==> src/rtl/seq_pkg.sv <==
// Shared types and encodings for the multi-cycle core sequencer.
package seq_pkg;

  typedef enum logic [2:0] {
    ST_IDLE,
    ST_FETCH,
    ST_DECODE,
    ST_EXEC,
    ST_MEM,
    ST_WB,
    ST_TRAP
  } state_e;

  typedef enum logic [2:0] {
    CLS_R,
    CLS_I,
    CLS_LOAD,
    CLS_STORE,
    CLS_BRANCH
  } cls_e;

  localparam logic [6:0] OP_R      = 7'b0110011;
  localparam logic [6:0] OP_I      = 7'b0010011;
  localparam logic [6:0] OP_LOAD   = 7'b0000011;
  localparam logic [6:0] OP_STORE  = 7'b0100011;
  localparam logic [6:0] OP_BRANCH = 7'b1100011;

  localparam logic [1:0] ALU_ADD    = 2'b00;
  localparam logic [1:0] ALU_SUB    = 2'b01;
  localparam logic [1:0] ALU_FUNCT  = 2'b10;
  localparam logic [1:0] ALU_IFUNCT = 2'b11;

  localparam logic [1:0] CAUSE_NONE    = 2'b00;
  localparam logic [1:0] CAUSE_ILLEGAL = 2'b01;
  localparam logic [1:0] CAUSE_TIMEOUT = 2'b10;

  typedef struct packed {
    logic       mem_req;
    logic       mem_we;
    logic       mem_addr_sel;
    logic       pc_we;
    logic       branch;
    logic       reg_we;
    logic       wb_sel;
    logic       alu_src;
    logic [1:0] alu_op;
    logic       busy;
  } ctl_t;

  // Moore strobes for a state; applied to the next state so they land in flops.
  function automatic ctl_t ctl_decode(state_e s, cls_e c);
    ctl_t k;
    k = '0;
    k.busy = (s != ST_IDLE) && (s != ST_TRAP);
    if (s == ST_EXEC || s == ST_MEM || s == ST_WB) begin
      k.alu_src = (c == CLS_I) || (c == CLS_LOAD) || (c == CLS_STORE);
      case (c)
        CLS_R:      k.alu_op = ALU_FUNCT;
        CLS_I:      k.alu_op = ALU_IFUNCT;
        CLS_BRANCH: k.alu_op = ALU_SUB;
        default:    k.alu_op = ALU_ADD;
      endcase
    end
    case (s)
      ST_FETCH: k.mem_req = 1'b1;
      ST_EXEC: begin
        k.pc_we  = (c == CLS_BRANCH);
        k.branch = (c == CLS_BRANCH);
      end
      ST_MEM: begin
        k.mem_req      = 1'b1;
        k.mem_addr_sel = 1'b1;
        k.mem_we       = (c == CLS_STORE);
      end
      ST_WB: begin
        k.reg_we = 1'b1;
        k.wb_sel = (c == CLS_LOAD);
        k.pc_we  = 1'b1;
      end
      default: ;
    endcase
    return k;
  endfunction

endpackage

==> src/rtl/core_sequencer_if.sv <==
// Shared memory port handshake between the sequencer and the memory arbiter.
interface core_sequencer_if;
  logic mem_req;
  logic mem_we;
  logic mem_addr_sel;
  logic mem_ready;

  modport master (output mem_req, output mem_we, output mem_addr_sel, input mem_ready);
  modport slave  (input mem_req, input mem_we, input mem_addr_sel, output mem_ready);
endinterface

==> src/rtl/seq_perf_counters.sv <==
// Active-cycle and retired-instruction counters, wrapping modulo 2^32.
module seq_perf_counters (
  input  logic        clk,
  input  logic        rst_n,
  input  logic        busy,
  input  logic        pc_we,
  output logic [31:0] cycle_cnt,
  output logic [31:0] instret_cnt
);

  always_ff @(posedge clk or negedge rst_n) begin
    if (!rst_n) begin
      cycle_cnt   <= '0;
      instret_cnt <= '0;
    end else begin
      cycle_cnt   <= cycle_cnt + 32'(busy);
      instret_cnt <= instret_cnt + 32'(pc_we);
    end
  end

endmodule

==> src/rtl/core_sequencer.sv <==
// Multi-cycle fetch/decode/execute/mem/writeback sequencer with shared memory port.
// Optional perf counters enabled by defining SEQ_PERF_COUNTERS_EN.
//
// state  | meaning
// IDLE   | waiting for run
// FETCH  | instruction read on shared port, ir_load on ready
// DECODE | classify opcode, illegal -> TRAP
// EXEC   | ALU operation, branch retires here
// MEM    | load/store access, store retires on ready
// WB     | register write, PC+4
// TRAP   | sticky fault, left only by reset
module core_sequencer
  import seq_pkg::*;
#(
  parameter int TIMEOUT_CYCLES = 16
) (
  input  logic              clk,
  input  logic              reset,
  input  logic              run,
  input  logic [6:0]        opcode,
  input  logic              zero,
  core_sequencer_if.master  mem,
  output logic              ir_load,
  output logic              pc_we,
  output logic              pc_src,
  output logic              reg_we,
  output logic              wb_sel,
  output logic              alu_src,
  output logic [1:0]        alu_op,
  output logic              busy,
  output logic              trap,
  output logic [1:0]        trap_cause,
  output logic [31:0]       cycle_cnt,
  output logic [31:0]       instret_cnt
);

  localparam int WAIT_W = $clog2(TIMEOUT_CYCLES + 1);
  localparam logic [WAIT_W-1:0] WAIT_LAST = WAIT_W'(TIMEOUT_CYCLES - 1);

  state_e            state, state_nxt, boundary_st;
  cls_e              cls, cls_nxt;
  logic [WAIT_W-1:0] wait_cnt, wait_nxt;
  logic [1:0]        cause_nxt;
  ctl_t              ctl;

  assign boundary_st = run ? ST_FETCH : ST_IDLE;

  always_comb begin
    state_nxt = state;
    cls_nxt   = cls;
    wait_nxt  = '0;
    cause_nxt = trap_cause;
    case (state)
      ST_IDLE: if (run) state_nxt = ST_FETCH;
      ST_FETCH, ST_MEM: begin
        // ready on the final allowed cycle still completes the access
        if (mem.mem_ready) begin
          if (state == ST_FETCH)   state_nxt = ST_DECODE;
          else if (cls == CLS_LOAD) state_nxt = ST_WB;
          else                      state_nxt = boundary_st;
        end else if (wait_cnt == WAIT_LAST) begin
          state_nxt = ST_TRAP;
          cause_nxt = CAUSE_TIMEOUT;
        end else begin
          wait_nxt = wait_cnt + WAIT_W'(1);
        end
      end
      ST_DECODE: begin
        state_nxt = ST_EXEC;
        case (opcode)
          OP_R:      cls_nxt = CLS_R;
          OP_I:      cls_nxt = CLS_I;
          OP_LOAD:   cls_nxt = CLS_LOAD;
          OP_STORE:  cls_nxt = CLS_STORE;
          OP_BRANCH: cls_nxt = CLS_BRANCH;
          default: begin
            state_nxt = ST_TRAP;
            cause_nxt = CAUSE_ILLEGAL;
          end
        endcase
      end
      ST_EXEC: begin
        case (cls)
          CLS_BRANCH:          state_nxt = boundary_st;
          CLS_LOAD, CLS_STORE: state_nxt = ST_MEM;
          default:             state_nxt = ST_WB;
        endcase
      end
      ST_WB:   state_nxt = boundary_st;
      default: ;
    endcase
  end

  always_ff @(posedge clk or negedge reset) begin
    if (!reset) begin
      state      <= ST_IDLE;
      cls        <= CLS_R;
      wait_cnt   <= '0;
      ctl        <= '0;
      trap       <= 1'b0;
      trap_cause <= CAUSE_NONE;
    end else begin
      state      <= state_nxt;
      cls        <= cls_nxt;
      wait_cnt   <= wait_nxt;
      ctl        <= ctl_decode(state_nxt, cls_nxt);
      trap       <= (state_nxt == ST_TRAP);
      trap_cause <= cause_nxt;
    end
  end

  assign mem.mem_req      = ctl.mem_req;
  assign mem.mem_we       = ctl.mem_we;
  assign mem.mem_addr_sel = ctl.mem_addr_sel;
  assign ir_load          = ctl.mem_req & ~ctl.mem_addr_sel & mem.mem_ready;
  // mem_we is only set in MEM for a store, so it doubles as the store-retire qualifier
  assign pc_we            = ctl.pc_we | (ctl.mem_we & mem.mem_ready);
  assign pc_src           = ctl.branch & zero;
  assign reg_we           = ctl.reg_we;
  assign wb_sel           = ctl.wb_sel;
  assign alu_src          = ctl.alu_src;
  assign alu_op           = ctl.alu_op;
  assign busy             = ctl.busy;

`ifdef SEQ_PERF_COUNTERS_EN
  seq_perf_counters u_perf (
    .clk         (clk),
    .rst_n       (reset),
    .busy        (busy),
    .pc_we       (pc_we),
    .cycle_cnt   (cycle_cnt),
    .instret_cnt (instret_cnt)
  );
`else
  assign cycle_cnt   = '0;
  assign instret_cnt = '0;
`endif

endmodule

==> src/flat_wrapper.sv <==
// flat-port wrapper written by rule: the top's interface ports become plain ports
module core_sequencer_flat import seq_pkg::*;
#(
  parameter int TIMEOUT_CYCLES = 16
)
  (clk, reset, run, opcode, zero, ir_load, pc_we, pc_src, reg_we, wb_sel, alu_src, alu_op, busy, trap, trap_cause, cycle_cnt, instret_cnt, mem_mem_req, mem_mem_we, mem_mem_addr_sel, mem_mem_ready);
  core_sequencer_if mem_i ();
  input  logic clk;
  input  logic reset;
  input  logic run;
  input  logic [6:0] opcode;
  input  logic zero;
  output logic ir_load;
  output logic pc_we;
  output logic pc_src;
  output logic reg_we;
  output logic wb_sel;
  output logic alu_src;
  output logic [1:0] alu_op;
  output logic busy;
  output logic trap;
  output logic [1:0] trap_cause;
  output logic [31:0] cycle_cnt;
  output logic [31:0] instret_cnt;
  output wire logic [$bits(mem_i.mem_req)-1:0] mem_mem_req;
  output wire logic [$bits(mem_i.mem_we)-1:0] mem_mem_we;
  output wire logic [$bits(mem_i.mem_addr_sel)-1:0] mem_mem_addr_sel;
  input wire logic [$bits(mem_i.mem_ready)-1:0] mem_mem_ready;
  assign mem_mem_req = mem_i.mem_req;
  assign mem_mem_we = mem_i.mem_we;
  assign mem_mem_addr_sel = mem_i.mem_addr_sel;
  assign mem_i.mem_ready = mem_mem_ready;
  core_sequencer #(.TIMEOUT_CYCLES(TIMEOUT_CYCLES)) u_core (.clk(clk), .reset(reset), .run(run), .opcode(opcode), .zero(zero), .mem(mem_i), .ir_load(ir_load), .pc_we(pc_we), .pc_src(pc_src), .reg_we(reg_we), .wb_sel(wb_sel), .alu_src(alu_src), .alu_op(alu_op), .busy(busy), .trap(trap), .trap_cause(trap_cause), .cycle_cnt(cycle_cnt), .instret_cnt(instret_cnt));
endmodule
==> config.mk <==
export PLATFORM = ihp-sg13g2
export DESIGN_NAME = core_sequencer_flat
export DESIGN_NICKNAME = d
export VERILOG_FILES = /design/src/rtl/seq_pkg.sv /design/src/rtl/core_sequencer_if.sv /design/src/rtl/seq_perf_counters.sv /design/src/rtl/core_sequencer.sv /design/src/flat_wrapper.sv
export SDC_FILE = /design/constraint.sdc
export NUM_CORES = 1
export LEC_CHECK = 0
export BUFFER_PORTS_ARGS = -buffer_cell sg13g2_buf_4
export CELL_PAD_IN_SITES_DETAIL_PLACEMENT = 1
export CELL_PAD_IN_SITES_GLOBAL_PLACEMENT = 1
export CORE_ASPECT_RATIO = 1.5
export CORE_MARGIN = 20
export CORE_UTILIZATION = 34
export DETAILED_ROUTE_END_ITERATION = 8
export PLACE_DENSITY_LB_ADDON = 0.08
export SLEW_MARGIN = 10
export SYNTH_ARGS = -nofsm -noshare
export SYNTH_HDL_FRONTEND = slang
export SYNTH_SLANG_ARGS = --single-unit
==> constraint.sdc <==
create_clock -name clk -period 1.4 [get_ports clk]
set_input_delay 0.14 -clock clk [delete_from_list [all_inputs] [get_ports clk]]
set_output_delay 0.14 -clock clk [all_outputs]
set_load 0.01 [all_outputs]
==> ihp-sg13g2_excerpts/config.mk <==
# Some lines of ihp-sg13g2/config.mk
# The design's config.mk overrides what is set with ?=.
export DONT_USE_CELLS += \
sg13g2_lgcp_1 \
sg13g2_sighold \
sg13g2_slgcp_1 \
sg13g2_dfrbp_2
export MIN_ROUTING_LAYER    ?= Metal2
export MAX_ROUTING_LAYER    ?= Metal5
==> ihp-sg13g2_excerpts/tech.lef <==
# Some lines of ihp-sg13g2/lef/sg13g2_tech.lef
LAYER Metal1
  TYPE ROUTING ;
  DIRECTION HORIZONTAL ;
  PITCH 0.42 ;
  WIDTH 0.16 ;
END Metal1
LAYER Metal2
  TYPE ROUTING ;
  DIRECTION VERTICAL ;
  PITCH 0.48 ;
  WIDTH 0.20 ;
END Metal2
LAYER Metal3
  TYPE ROUTING ;
  DIRECTION HORIZONTAL ;
  PITCH 0.42 ;
  WIDTH 0.20 ;
END Metal3
LAYER Metal4
  TYPE ROUTING ;
  DIRECTION VERTICAL ;
  PITCH 0.48 ;
  WIDTH 0.20 ;
END Metal4
LAYER Metal5
  TYPE ROUTING ;
  DIRECTION HORIZONTAL ;
  PITCH 0.42 ;
  WIDTH 0.20 ;
END Metal5
# Some lines of ihp-sg13g2/lef/sg13g2_stdcell.lef
SITE CoreSite
  CLASS CORE ;
  SIZE 0.48 BY 3.78 ;
END CoreSite
==> ihp-sg13g2_excerpts/setRC.tcl <==
# Some lines of ihp-sg13g2/setRC.tcl
# Resistance in kohm and capacitance in pF, per um of wire. Final timing uses extracted values instead.
set_layer_rc -layer Metal2 -resistance 2.53519E-03 -capacitance 1.69121E-04
set_layer_rc -layer Metal3 -resistance 1.54329E-03 -capacitance 1.82832E-04
set_layer_rc -layer Metal4 -resistance 6.31424E-04 -capacitance 1.66454E-04
set_layer_rc -layer Metal5 -resistance 6.84051E-04 -capacitance 8.57431E-05
set_wire_rc -signal -resistance 2.07259E-03 -capacitance 1.73072E-04
set_wire_rc -clock -resistance 2.48603E-03 -capacitance 1.44812E-04
==> ihp-sg13g2_excerpts/cells.lib <==
/* Excerpt of the cell library that the flow read, with its values unchanged. Cells: for some kinds
   of gate, the type with the most total area after synthesis of run 1. Some cells of the worst
   setup path after layout of run 1 are included. Delay tables are given for some arcs of that path,
   cut to the rows and columns near its slews and loads. Further tables are examples, with their
   first few index points only. Everything else is left out. */
/* ihp-sg13g2/lib/sg13g2_stdcell_typ_1p20V_25C.lib */
library (sg13g2_stdcell_typ_1p20V_25C) {
  delay_model : table_lookup;
  capacitive_load_unit (1,pf);
  leakage_power_unit : "1pW";
  time_unit : "1ns";
  voltage_unit : "1V";
  nom_temperature : 25;
  nom_voltage : 1.2;
  operating_conditions (sg13g2_stdcell_typ_1p20V_25C) {
    process : 1;
    temperature : 25;
    voltage : 1.2;
  }
  lu_table_template (TIMING_DELAY_7x7ds1) {
    variable_1 : input_net_transition;
    variable_2 : total_output_net_capacitance;
  }
  power_lut_template (passive_POWER_7x1ds1) {
    variable_1 : input_transition_time;
  }
  cell (sg13g2_buf_1) {
    area : 7.2576;
    cell_leakage_power : 110.317;
    pin (X) {
      direction : "output";
      function : "A";
      max_capacitance : 0.3;
    }
    pin (A) {
      direction : "input";
      capacitance : 0.00226339;
      rise_capacitance : 0.00229273;
      fall_capacitance : 0.00223405;
    }
  }
  cell (sg13g2_dfrbpq_1) {
    area : 48.9888;
    cell_leakage_power : 510.516;
    pin (Q) {
      direction : "output";
      function : "IQ";
      max_capacitance : 0.3;
      timing () {
        related_pin : "CLK";
        timing_sense : non_unate;
        timing_type : rising_edge;
        cell_fall (TIMING_DELAY_7x7ds1) {
          index_1 ("0.0186, 0.0966");
          index_2 ("0.0234, 0.039, 0.0648");
          values ( \
            "0.209118, 0.243731, 0.300859", \
            "0.246853, 0.281603, 0.338701" \
          );
        }
      }
    }
    pin (CLK) {
      direction : "input";
      capacitance : 0.00276968;
      rise_capacitance : 0.00296935;
      fall_capacitance : 0.00253673;
      internal_power () {
        rise_power (passive_POWER_7x1ds1) {
          index_1 ("0.0186, 0.0966, 0.174");
          values ( \
            "0.0110468, 0.0106605, 0.0106869" \
          );
        }
      }
    }
    pin (D) {
      direction : "input";
      capacitance : 0.00141962;
      rise_capacitance : 0.00140953;
      fall_capacitance : 0.00142972;
    }
    pin (RESET_B) {
      direction : "input";
      capacitance : 0.00508666;
      rise_capacitance : 0.00509659;
      fall_capacitance : 0.00507838;
    }
    ff (IQ,IQN) {
      clear : "RESET_B'";
      clocked_on : "CLK";
      next_state : "D";
    }
  }
  cell (sg13g2_nand4_1) {
    area : 10.8864;
    pin (Y) {
      direction : "output";
      function : "!(A*B*C*D)";
      max_capacitance : 0.3;
      timing () {
        related_pin : "D";
        timing_sense : negative_unate;
        timing_type : combinational;
        cell_fall (TIMING_DELAY_7x7ds1) {
          index_1 ("0.0186, 0.0966");
          index_2 ("0.001, 0.0234");
          values ( \
            "0.0829563, 0.26089", \
            "0.108794, 0.289985" \
          );
        }
      }
    }
    pin (A) {
      direction : "input";
      capacitance : 0.00287103;
      rise_capacitance : 0.00290247;
      fall_capacitance : 0.00283958;
    }
    pin (B) {
      direction : "input";
      capacitance : 0.00301034;
      rise_capacitance : 0.00310698;
      fall_capacitance : 0.00291369;
    }
    pin (C) {
      direction : "input";
      capacitance : 0.00302907;
      rise_capacitance : 0.00313842;
      fall_capacitance : 0.00291972;
    }
    pin (D) {
      direction : "input";
      capacitance : 0.00299934;
      rise_capacitance : 0.00312127;
      fall_capacitance : 0.00287742;
    }
  }
  cell (sg13g2_nor2_1) {
    area : 7.2576;
    cell_leakage_power : 82.9235;
    pin (Y) {
      direction : "output";
      function : "!(A+B)";
      max_capacitance : 0.3;
    }
    pin (A) {
      direction : "input";
      capacitance : 0.00304068;
      rise_capacitance : 0.00301218;
      fall_capacitance : 0.00306918;
    }
    pin (B) {
      direction : "input";
      capacitance : 0.00291906;
      rise_capacitance : 0.00299277;
      fall_capacitance : 0.00284534;
    }
  }
  cell (sg13g2_nor3_1) {
    area : 9.072;
    pin (Y) {
      direction : "output";
      function : "!(A+B+C)";
      max_capacitance : 0.3;
      timing () {
        related_pin : "C";
        timing_sense : negative_unate;
        timing_type : combinational;
        cell_rise (TIMING_DELAY_7x7ds1) {
          index_1 ("0.0186, 0.0966, 0.174");
          index_2 ("0.001, 0.0234");
          values ( \
            "0.05497, 0.255903", \
            "0.079928, 0.28532", \
            "0.0963977, 0.315647" \
          );
        }
      }
    }
    pin (A) {
      direction : "input";
      capacitance : 0.00301098;
      rise_capacitance : 0.00297013;
      fall_capacitance : 0.00305182;
    }
    pin (B) {
      direction : "input";
      capacitance : 0.00302226;
      rise_capacitance : 0.00301265;
      fall_capacitance : 0.00303188;
    }
    pin (C) {
      direction : "input";
      capacitance : 0.00289876;
      rise_capacitance : 0.00297618;
      fall_capacitance : 0.00282134;
    }
  }
  cell (sg13g2_o21ai_1) {
    area : 9.072;
    cell_leakage_power : 126.64;
    pin (Y) {
      direction : "output";
      function : "!((A1+A2)*B1)";
      max_capacitance : 0.3;
      timing () {
        related_pin : "A2";
        timing_sense : negative_unate;
        timing_type : combinational;
        cell_fall (TIMING_DELAY_7x7ds1) {
          index_1 ("0.0186, 0.0966, 0.174");
          index_2 ("0.0234, 0.039, 0.0648");
          values ( \
            "0.133673, 0.19786, 0.304057", \
            "0.168741, 0.233757, 0.340186", \
            "0.197652, 0.26575, 0.373535" \
          );
        }
      }
    }
    pin (A1) {
      direction : "input";
      capacitance : 0.00337155;
      rise_capacitance : 0.00346418;
      fall_capacitance : 0.00327892;
    }
    pin (A2) {
      direction : "input";
      capacitance : 0.0033406;
      rise_capacitance : 0.00352754;
      fall_capacitance : 0.00315366;
    }
    pin (B1) {
      direction : "input";
      capacitance : 0.00320963;
      rise_capacitance : 0.00329962;
      fall_capacitance : 0.00311964;
    }
  }
  cell (sg13g2_xor2_1) {
    area : 14.5152;
    cell_leakage_power : 184.817;
    pin (X) {
      direction : "output";
      function : "(A^B)";
      max_capacitance : 0.3;
    }
    pin (A) {
      direction : "input";
      capacitance : 0.00574527;
      rise_capacitance : 0.00581365;
      fall_capacitance : 0.00567688;
    }
    pin (B) {
      direction : "input";
      capacitance : 0.00513561;
      rise_capacitance : 0.00521677;
      fall_capacitance : 0.00505445;
    }
  }
}
# Cells and area after synthesis of run 1, for the excerpt's cell types

Cells by type:

| library cell                  | number | area of all instances (um^2) |
|---|---|---|
| dfrbpq_1                      | 25     | 1224.7 |
| buf_1                         | 67     | 486.3 |
| nor2_1                        | 16     | 116.1 |
| nor3_1                        | 11     | 99.8 |
| xor2_1                        | 6      | 87.1 |
| o21ai_1                       | 9      | 81.6 |
| nand4_1                       | 1      | 10.9 |
| types not in the excerpt (23) | 65     | 635.0 |
| total                         | 200    | 2741.5 |

# Worst setup path after layout of run 1, arc by arc

With extracted wires. A load is pins plus wire; the timer also models wire resistance, so a delay can differ from the table's value at that load.

Path kind: reg-to-reg
Launch clock arrival: 0.1992 ns

Arcs:

| library cell | arc      | edge in and out | wire delay to the input (ns) | input transition (ns) | load capacitance (pF) | arc delay (ns) |
|---|---|---|---|---|---|---|
| dfrbpq_1     | CLK -> Q | rise -> fall    | 0.0000                       | 0.0520                | 0.0340                | 0.2486 |
| nor2_2       | B -> Y   | fall -> rise    | 0.0005                       | 0.1097                | 0.0161                | 0.1102 |
| nand4_1      | D -> Y   | rise -> fall    | 0.0002                       | 0.0940                | 0.0078                | 0.1631 |
| buf_1        | A -> X   | fall -> fall    | 0.0001                       | 0.1326                | 0.0148                | 0.1299 |
| nor2_2       | B -> Y   | fall -> rise    | 0.0001                       | 0.0562                | 0.0112                | 0.0749 |
| o21ai_1      | A2 -> Y  | rise -> fall    | 0.0000                       | 0.0670                | 0.0257                | 0.1646 |
| xor2_1       | A -> X   | fall -> fall    | 0.0006                       | 0.1635                | 0.0040                | 0.1419 |
| nor3_1       | C -> Y   | fall -> rise    | 0.0000                       | 0.0745                | 0.0020                | 0.0822 |

Arrival: 1.3162 ns
Data required time: 1.4646 ns
Setup slack: 0.1484 ns

==> out/summary.txt, run 1 <==
GLOBAL ROUTING
--------------------------------------------------------------------------------------------------------
Via count of the first global-routing pass                                                          1215
Largest net degree at the start of global routing                                                      9
GRT Util Overall                                                                                   5.28%
GRT Residual Overflow                                                                                  0
Wire length of the first global-routing pass                                                     9160 um
Antenna violations before repair                                                                       0

RUN
--------------------------------------------------------------------------------------------------------
Total of max-cap violations                                                                            0

CRITICAL PATH
--------------------------------------------------------------------------------------------------------
Maximum fanout encountered on the critical timing path                                                 8
Worst reg-to-reg path cell count                                                                       7
Req. time, crit path                                                                             1.46 ns
Type of the worst setup path                                                                     reg2reg
Critical path arrival                                                                            1.32 ns
Slack of the worst reg-to-reg path                                                               0.15 ns
Category of the worst setup path capture point                                                  register
Reg2Reg Launch Point                                                                        u_core.state[0]$_DFF_PN0_
FF-to-FF End                                                                                u_core.alu_op[0]$_DFF_PN0_
Kind of start point of the critical path                                                        register

LAYOUT
--------------------------------------------------------------------------------------------------------
Final design instance area without fill                                                         3170 um2
Final Util                                                                                         41.0%
Multi-input gate area                                                                            907 um2
Number of nets at the end of the flow                                                                244
Synth-to-Final Area Change                                                                         15.6%
Count of non-filler cells in the finished layout                                                     233
Final-layout fill cell count                                                                         579
Diodes inserted                                                                                        0
Sequential standard cell area                                                                   1220 um2
Fraction of layout instances using a drive strength above 1                                        15.9%

STA
--------------------------------------------------------------------------------------------------------
Max-slew headroom at the worst pin                                                                 88.5%
Minimum period implied by the final worst setup slack                                            1.25 ns
Final Slew Violations                                                                                  0
Final setup violating endpoints                                                                        0
Clock skew                                                                                    0.00714 ns
Period utilisation layout                                                                          89.4%
Fmax                                                                                           0.799 GHz
Final TNS setup                                                                                     0 ns
RSZ-0062 raised after global routing                                                                  no
Slew of the pin with the lowest slew margin                                                     0.288 ns
Hold Vio Cnt, Final                                                                                    0
Max-fanout violation count                                                                             0

MIN PATH
--------------------------------------------------------------------------------------------------------
Class of the tightest hold or removal check                                                     in2async

FLOORPLAN
--------------------------------------------------------------------------------------------------------
Starting Density                                                                                   35.5%
Rows                                                                                                  28
I/O pins                                                                                              91
Tap Cells                                                                                              0
Die span in y                                                                                     150 um
Width of the die                                                                                  113 um
Die Area                                                                                       17000 um2
Area of the core region                                                                         7720 um2

POWER
--------------------------------------------------------------------------------------------------------
Maximum ir drop on the vdd rail                                                                  4390 uV
Total power divided by cell area                                                              718 nW/um2
Cell internal pwr                                                                                1.64 mW
Sequential share of power                                                                          56.1%
Fraction of power consumed by combinational cells                                                  30.6%
Proportion of total power due to net switching                                                     27.8%
Design Power                                                                                     2.27 mW
Leakage power of the design                                                                       274 nW
Proportion of power drawn by the clock network                                                     13.3%
Switching power                                                                                 0.631 mW

DETAILED ROUTING
--------------------------------------------------------------------------------------------------------
DRC marker count from the first detailed-route iteration                                              28
Total length of routed wires                                                                     6250 um
Post-DR vias/cell                                                                                   4.60
Length of the first detailed-routing pass in iterations                                                4
Via total after detailed routing                                                                    1072
Wire length per cell                                                                             26.8 um
Count of antenna-violating nets left after detailed routing                                            0
Detailed-route DRC error count                                                                         0

YOSYS
--------------------------------------------------------------------------------------------------------
Yosys warning count                                                                                    1
Commonest cells in the synthesized netlist                                                  67 x sg13g2_buf_1, 25 x sg13g2_dfrbpq_1, 16 x sg13g2_nor2_1, 11 x sg13g2_nand2_1, 11 x sg13g2_nor3_1
Number of register bits inferred by synthesis                                                         25
Most area-hungry cell type in the Yosys netlist                                             sg13g2_dfrbpq_1
Most used standard cell by instance count after synthesis                                   sg13g2_buf_1
Ys flop type                                                                                sg13g2_dfrbpq_1
Area share of the largest cell type after synthesis                                                44.7%
Number of different library cells in the post-synthesis netlist                                       30
Biggest area contributors in the synthesized netlist                                        sg13g2_dfrbpq_1 45%, sg13g2_buf_1 18%, sg13g2_nor2_1 4.2%, sg13g2_nor3_1 3.6%, sg13g2_xor2_1 3.2%
Synthesized area divided by synthesized cell count                                              13.7 um2
Cell count after synthesis                                                                           200
Sequential share of the synthesized area                                                           44.7%
Area of the mapped netlist                                                                      2740 um2

CLOCK TREE
--------------------------------------------------------------------------------------------------------
Max H-tree Level                                                                                       2
Buffer count from post-CTS setup fixing                                                                0
Worst-Skew Late Latency                                                                          0.20 ns
Clock tree from TritonCTS                                                                          built
Hold-fix buffers, CTS                                                                                  0
Max Root-Sink Buffers                                                                                  2
CTS buffer count                                                                                       5
Number of sinks driven by the clock tree                                                              25
Root buffer cell                                                                            sg13g2_buf_4
Resized cells post-CTS                                                                                 0
Post-CTS clock slew at the launch and capture registers of the worst setup and hold paths        0.05 ns

PLACED DESIGN
--------------------------------------------------------------------------------------------------------
Global placement routability congestion                                                            0.544
Placed Cells incl. Taps                                                                              225
IO buf count                                                                                          26
Area after DPL                                                                                  3080 um2
Post-DP HPWL                                                                                     5370 um

RUN STATUS
--------------------------------------------------------------------------------------------------------
Run status                                                                                     completed

[flip-flops by register name (all words and copies together), names as in the netlist, 2 cells and up]
signal / cells
u_core.alu_op: 2
u_core.trap_cause: 2
u_core.cls: 3
u_core.ctl: 2
u_core.wait_cnt: 5
u_core.state: 3
[how the worst max path moves through the flow]
stage	start	to	slack, ns	depth (start not counted)
2_1_floorplan	u_core.state[2]$_DFF_PN0_	u_core.mem.mem_we$_DFF_PN0_	0.32	7
3_3_place_gp	u_core.state[0]$_DFF_PN0_	u_core.alu_op[0]$_DFF_PN0_	0.15	7
3_5_place_dp	opcode[4]	u_core.alu_src$_DFF_PN0_	0.11	7
4_1_cts	u_core.state[0]$_DFF_PN0_	u_core.alu_op[0]$_DFF_PN0_	0.13	7
5_1_grt	u_core.state[0]$_DFF_PN0_	u_core.alu_op[0]$_DFF_PN0_	0.01	7
6_report	u_core.state[0]$_DFF_PN0_	u_core.alu_op[0]$_DFF_PN0_	0.15	7
[area by class of cell]
type,instances,area share [%]
clock buffers,5,2.29
tie cells,64,14.7
clock inverters,3,0.515
inverters,10,1.72
repair buffers,33,13.5
flip-flops and latches,25,38.7
multi-input cells,93,28.6
[power groups by stage]
| stage | sequential, mW | combinational, mW | clock [mW] |
|---|---|---|---|
| after global placement | 1.29 | 0.682 | 0 |
| final | 1.28 | 0.696 | 0.302 |
| after global routing | 1.29 | 0.780 | 0.339 |
| after CTS | 1.28 | 0.698 | 0.313 |
| after detailed placement | 1.29 | 0.697 | 0 |
| after floorplan | 1.27 | 0.574 | 0 |
[cell families after synthesis]
kind of cell    Yosys count  share of synthesized area, %
compound gates           21                          7.87
xor+xnor                  7                          3.71
buf+inv                  81                          22.0
flops                    25                          44.7
other cells               1                         0.265
simple gates             65                          21.5
[cell usage in the layout, fill, tap and decap left out, types with 4 or more instances in the layout]
| cell | n |
|---|---|
| sg13g2_tielo | 64 |
| sg13g2_and2_1 | 4 |
| sg13g2_o21ai_1 | 9 |
| sg13g2_nor3_1 | 11 |
| sg13g2_inv_1 | 13 |
| sg13g2_buf_1 | 7 |
| sg13g2_nand2b_1 | 6 |
| sg13g2_xor2_1 | 6 |
| sg13g2_a21o_1 | 5 |
| sg13g2_nand2_1 | 11 |
| sg13g2_nor2_1 | 16 |
| sg13g2_dfrbpq_1 | 25 |
| sg13g2_buf_4 | 31 |
| sg13g2_a21oi_1 | 5 |
[per-stage QoR]
step                setup WS (ns)  hold slack, ns
floorplan                   0.322           0.232
global placement            0.146           0.294
detailed placement          0.113           0.298
CTS                         0.130           0.143
global route               0.0105           0.138
finish                      0.148           0.148
[critical path: stages, from the launching register on]
cell	delay, ns
sg13g2_dfrbpq_1	0.25
sg13g2_nor2_2	0.11
sg13g2_nand4_1	0.16
sg13g2_buf_1	0.13
sg13g2_nor2_2	0.07
sg13g2_o21ai_1	0.16
sg13g2_xor2_1	0.14
sg13g2_nor3_1	0.08
[layer usage]
layer | up-vias | wire length (um) | share of wire, % | global-route usage [%]
Metal1 | 597 | - | - | -
Metal2 | 471 | 3900 | 62 | 15.2
Metal3 | 4 | 2310 | 37 | 7.00
Metal4 | 0 | 34 | 0.54 | 0
Metal5 | - | 0 | 0 | 0
(Power assumes the default switching activity.)
==> inputs of run 2 (changes only) <==
Settings changed: CELL_PAD_IN_SITES_DETAIL_PLACEMENT 1 to default, CELL_PAD_IN_SITES_GLOBAL_PLACEMENT 1 to default, CORE_UTILIZATION 34 to 47.
==> run 2 against run 1 <==
  * Clock skew decreased by 0.0029 ns
  * Clock power decreased by 2%
  * Highest routed layer unchanged
  * Non-clock buffer count decreased by 1
  * Design area decreased by 0.17%
  * Largest cell class unchanged
  * Cell count decreased by 0.43%
  * Worst hold slack improved by 0.011 ns
  * First-iteration DRC count increased to 3.2 times the previous value
  * Worst setup slack got worse by 0.020 ns
  * Clock-buffer cell count unchanged
  * Critical path type unchanged
  * Register-to-register slack got worse by 0.02 ns
  * Routed wire length decreased by 6.8%
  * Critical endpoint unchanged
==> out/summary.txt, run 2 (synthesized netlist as in run 1, its figures left out) <==
RUN STATUS
--------------------------------------------------------------------------------------------------------
Run status                                                                                     completed

RUN
--------------------------------------------------------------------------------------------------------
Total of max-cap violations                                                                            0   unchanged

STA
--------------------------------------------------------------------------------------------------------
Period utilisation layout                                                                          90.8%   +1.4 points
Final TNS setup                                                                                     0 ns   unchanged
Post-route setup slack                                                                          0.128 ns   -0.0202 ns
Fmax                                                                                           0.786 GHz   -1.6%
Minimum period implied by the final worst setup slack                                            1.27 ns   +0.0202 ns
Max-slew headroom at the worst pin                                                                 88.1%   -0.40 points
Hold Vio Cnt, Final                                                                                    0   unchanged
Max-fanout violation count                                                                             0   unchanged
Clock skew                                                                                    0.00428 ns   -0.00286 ns
Final Slew Violations                                                                                  0   unchanged
RSZ-0062 raised after global routing                                                                  no
Slew of the pin with the lowest slew margin                                                     0.298 ns   +0.00990 ns
Final setup violating endpoints                                                                        0   unchanged

FLOORPLAN
--------------------------------------------------------------------------------------------------------
Die Area                                                                                       13700 um2   -20%
Rows                                                                                                  24   -14%
Width of the die                                                                                  102 um   -9.7%
Starting Density                                                                                   48.8%   +13 points
Tap Cells                                                                                              0   unchanged
I/O pins                                                                                              91   unchanged
Area of the core region                                                                         5620 um2   -27%
Die span in y                                                                                     134 um   -11%

LAYOUT
--------------------------------------------------------------------------------------------------------
Registers with the most flip-flops                                                          u_core.wait_cnt: 5 flops, u_core.cls: 3 flops, u_core.state: 3 flops
Number of nets at the end of the flow                                                                243   -0.41%
Register containing the most flip-flops in the final layout                                 u_core.wait_cnt
Commonest non-fill, non-tap cells in the layout                                             64 x sg13g2_tielo, 31 x sg13g2_buf_4, 25 x sg13g2_dfrbpq_1, 16 x sg13g2_nor2_1, 13 x sg13g2_inv_1
Number of flip-flops in the largest register                                                           5   unchanged
Most common cell after layout, fill and taps aside                                          sg13g2_tielo
Diodes inserted                                                                                        0   unchanged
Fraction of layout instances using a drive strength above 1                                        16.4%   +0.50 points
Synth-to-Final Area Change                                                                         15.4%

DETAILED ROUTING
--------------------------------------------------------------------------------------------------------
DRC marker count from the first detailed-route iteration                                              90   +220%
Count of antenna-violating nets left after detailed routing                                            0   unchanged
Wire length per cell                                                                             25.1 um   -6.4%
Post-DR vias/cell                                                                                   4.61   +0.24%
Length of the first detailed-routing pass in iterations                                                4   unchanged
Via total after detailed routing                                                                    1070   -0.19%
Detailed-route DRC error count                                                                         0   unchanged
Total length of routed wires                                                                     5830 um   -6.8%

POWER
--------------------------------------------------------------------------------------------------------
Fraction of power consumed by combinational cells                                                  31.4%   +0.8 points
Proportion of power drawn by the clock network                                                     13.0%   -0.3 points
Cell internal pwr                                                                                1.65 mW   +0.19%
Proportion of total power due to net switching                                                     27.8%   about the same
Switching power                                                                                 0.633 mW   +0.27%
Maximum ir drop on the vdd rail                                                                  8110 uV   +85%
Total power divided by cell area                                                              721 nW/um2   +0.38%
Leakage power of the design                                                                       164 nW   -40%
Design Power                                                                                     2.28 mW   +0.21%
Sequential share of power                                                                          55.6%   -0.5 points

GLOBAL ROUTING
--------------------------------------------------------------------------------------------------------
Antenna violations before repair                                                                       0   unchanged
GRT Util Overall                                                                                   6.03%   +0.75 points
Largest net degree at the start of global routing                                                      9   unchanged
Wire length of the first global-routing pass                                                     8380 um   -8.5%
GRT Residual Overflow                                                                                  0   unchanged
Via count of the first global-routing pass                                                          1088   -10%

CRITICAL PATH
--------------------------------------------------------------------------------------------------------
Type of the worst setup path                                                                     reg2reg
Reg2Reg Launch Point                                                                        u_core.state[0]$_DFF_PN0_
Kind of start point of the critical path                                                        register
Max stage delay on crit path                                                                     0.24 ns   about the same
Worst path slowest cell                                                                     sg13g2_dfrbpq_1
Category of the worst setup path capture point                                                  register
Kind of cell adding the most delay to the critical path                                     simple AND/OR/NAND/NOR gates
FF-to-FF End                                                                                u_core.alu_op[0]$_DFF_PN0_
Slack of the worst reg-to-reg path                                                               0.13 ns   -0.02 ns
Cell-by-cell listing of the critical path                                                   nor2_2 -> nand4_1 -> nor2_2 -> o21ai_1 -> xor2_1 -> nor3_1
Top cell by count, worst path                                                               sg13g2_nor2_2
Req. time, crit path                                                                             1.46 ns   about the same
Buffering stage count on the worst path with inverters included                                        0   -1
Maximum fanout encountered on the critical timing path                                                 8   unchanged
Critical path arrival                                                                            1.33 ns   about the same
Worst reg-to-reg path cell count                                                                       6   -1

CLOCK TREE
--------------------------------------------------------------------------------------------------------
Resized cells post-CTS                                                                                 0   unchanged
Max H-tree Level                                                                                       2   unchanged
Clock tree from TritonCTS                                                                          built
Root buffer cell                                                                            sg13g2_buf_4
Number of sinks driven by the clock tree                                                              25   unchanged
Post-CTS clock slew at the launch and capture registers of the worst setup and hold paths        0.05 ns   about the same
CTS buffer count                                                                                       5   unchanged
Worst-Skew Late Latency                                                                          0.20 ns   about the same
Max Root-Sink Buffers                                                                                  2   unchanged
Buffer count from post-CTS setup fixing                                                                0   unchanged
Hold-fix buffers, CTS                                                                                  0   unchanged

PLACED DESIGN
--------------------------------------------------------------------------------------------------------
Global placement routability congestion                                                            0.543   -0.18%
IO buf count                                                                                          26   unchanged
Post-DP HPWL                                                                                     4980 um   -7.3%
Worst Setup Slack post-DPL                                                                      0.101 ns   -0.0119 ns

MIN PATH
--------------------------------------------------------------------------------------------------------
Class of the tightest hold or removal check                                                     in2async

==> run 2: per-layer routing <==
layer	global-route usage [%]	up-vias	wire length, um
Metal1	-	599	-
Metal2	18.5	454	3700
Metal3	7.32	17	2010
Metal4	0	0	117
Metal5	0	-	0
==> run 2: layout make-up <==
cell class                      instances  area, um2
Clock buffer                            5       72.6
Clock inverter                          3       16.3
Fill cell                             332       2450
Inverter                               10       54.4
Multi-Input combinational cell         93        907
Sequential cell                        25       1220
Tie cell                               64        464
Timing Repair Buffer                   32        423
==> run 2: worst max-delay path by stage <==
stage,start,cells past startpoint,end
final,u_core.state[0]$_DFF_PN0_,6,u_core.alu_op[0]$_DFF_PN0_
after detailed placement,opcode[4],7,u_core.alu_op[0]$_DFF_PN0_
after global routing,u_core.state[0]$_DFF_PN0_,6,u_core.alu_op[0]$_DFF_PN0_
after CTS,u_core.state[0]$_DFF_PN0_,6,u_core.alu_op[0]$_DFF_PN0_
after floorplan,u_core.state[2]$_DFF_PN0_,7,u_core.mem.mem_we$_DFF_PN0_
after global placement,opcode[4],7,u_core.alu_op[0]$_DFF_PN0_
==> run 2: power by group through the flow <==
stage | clock (mW) | combinational (mW) | sequential, mW
after floorplan | 0 | 0.574 | 1.27
after global placement | 0 | 0.692 | 1.28
after detailed placement | 0 | 0.707 | 1.28
after CTS | 0.306 | 0.711 | 1.27
after global routing | 0.329 | 0.796 | 1.28
final | 0.297 | 0.715 | 1.27
==> run 2: through the flow <==
step / std cells / hold WS [ns] / utilization [%] / area (um2)
3_3_place_gp: 224 / 0.290 / 54.7 / 3070
2_1_floorplan: 263 / 0.232 / - / 3200
3_5_place_dp: 224 / 0.294 / 54.7 / 3070
5_1_grt: 232 / 0.147 / 56.3 / 3160
4_1_cts: 232 / 0.151 / 56.3 / 3160
6_report: 232 / 0.158 / 56.3 / 3160
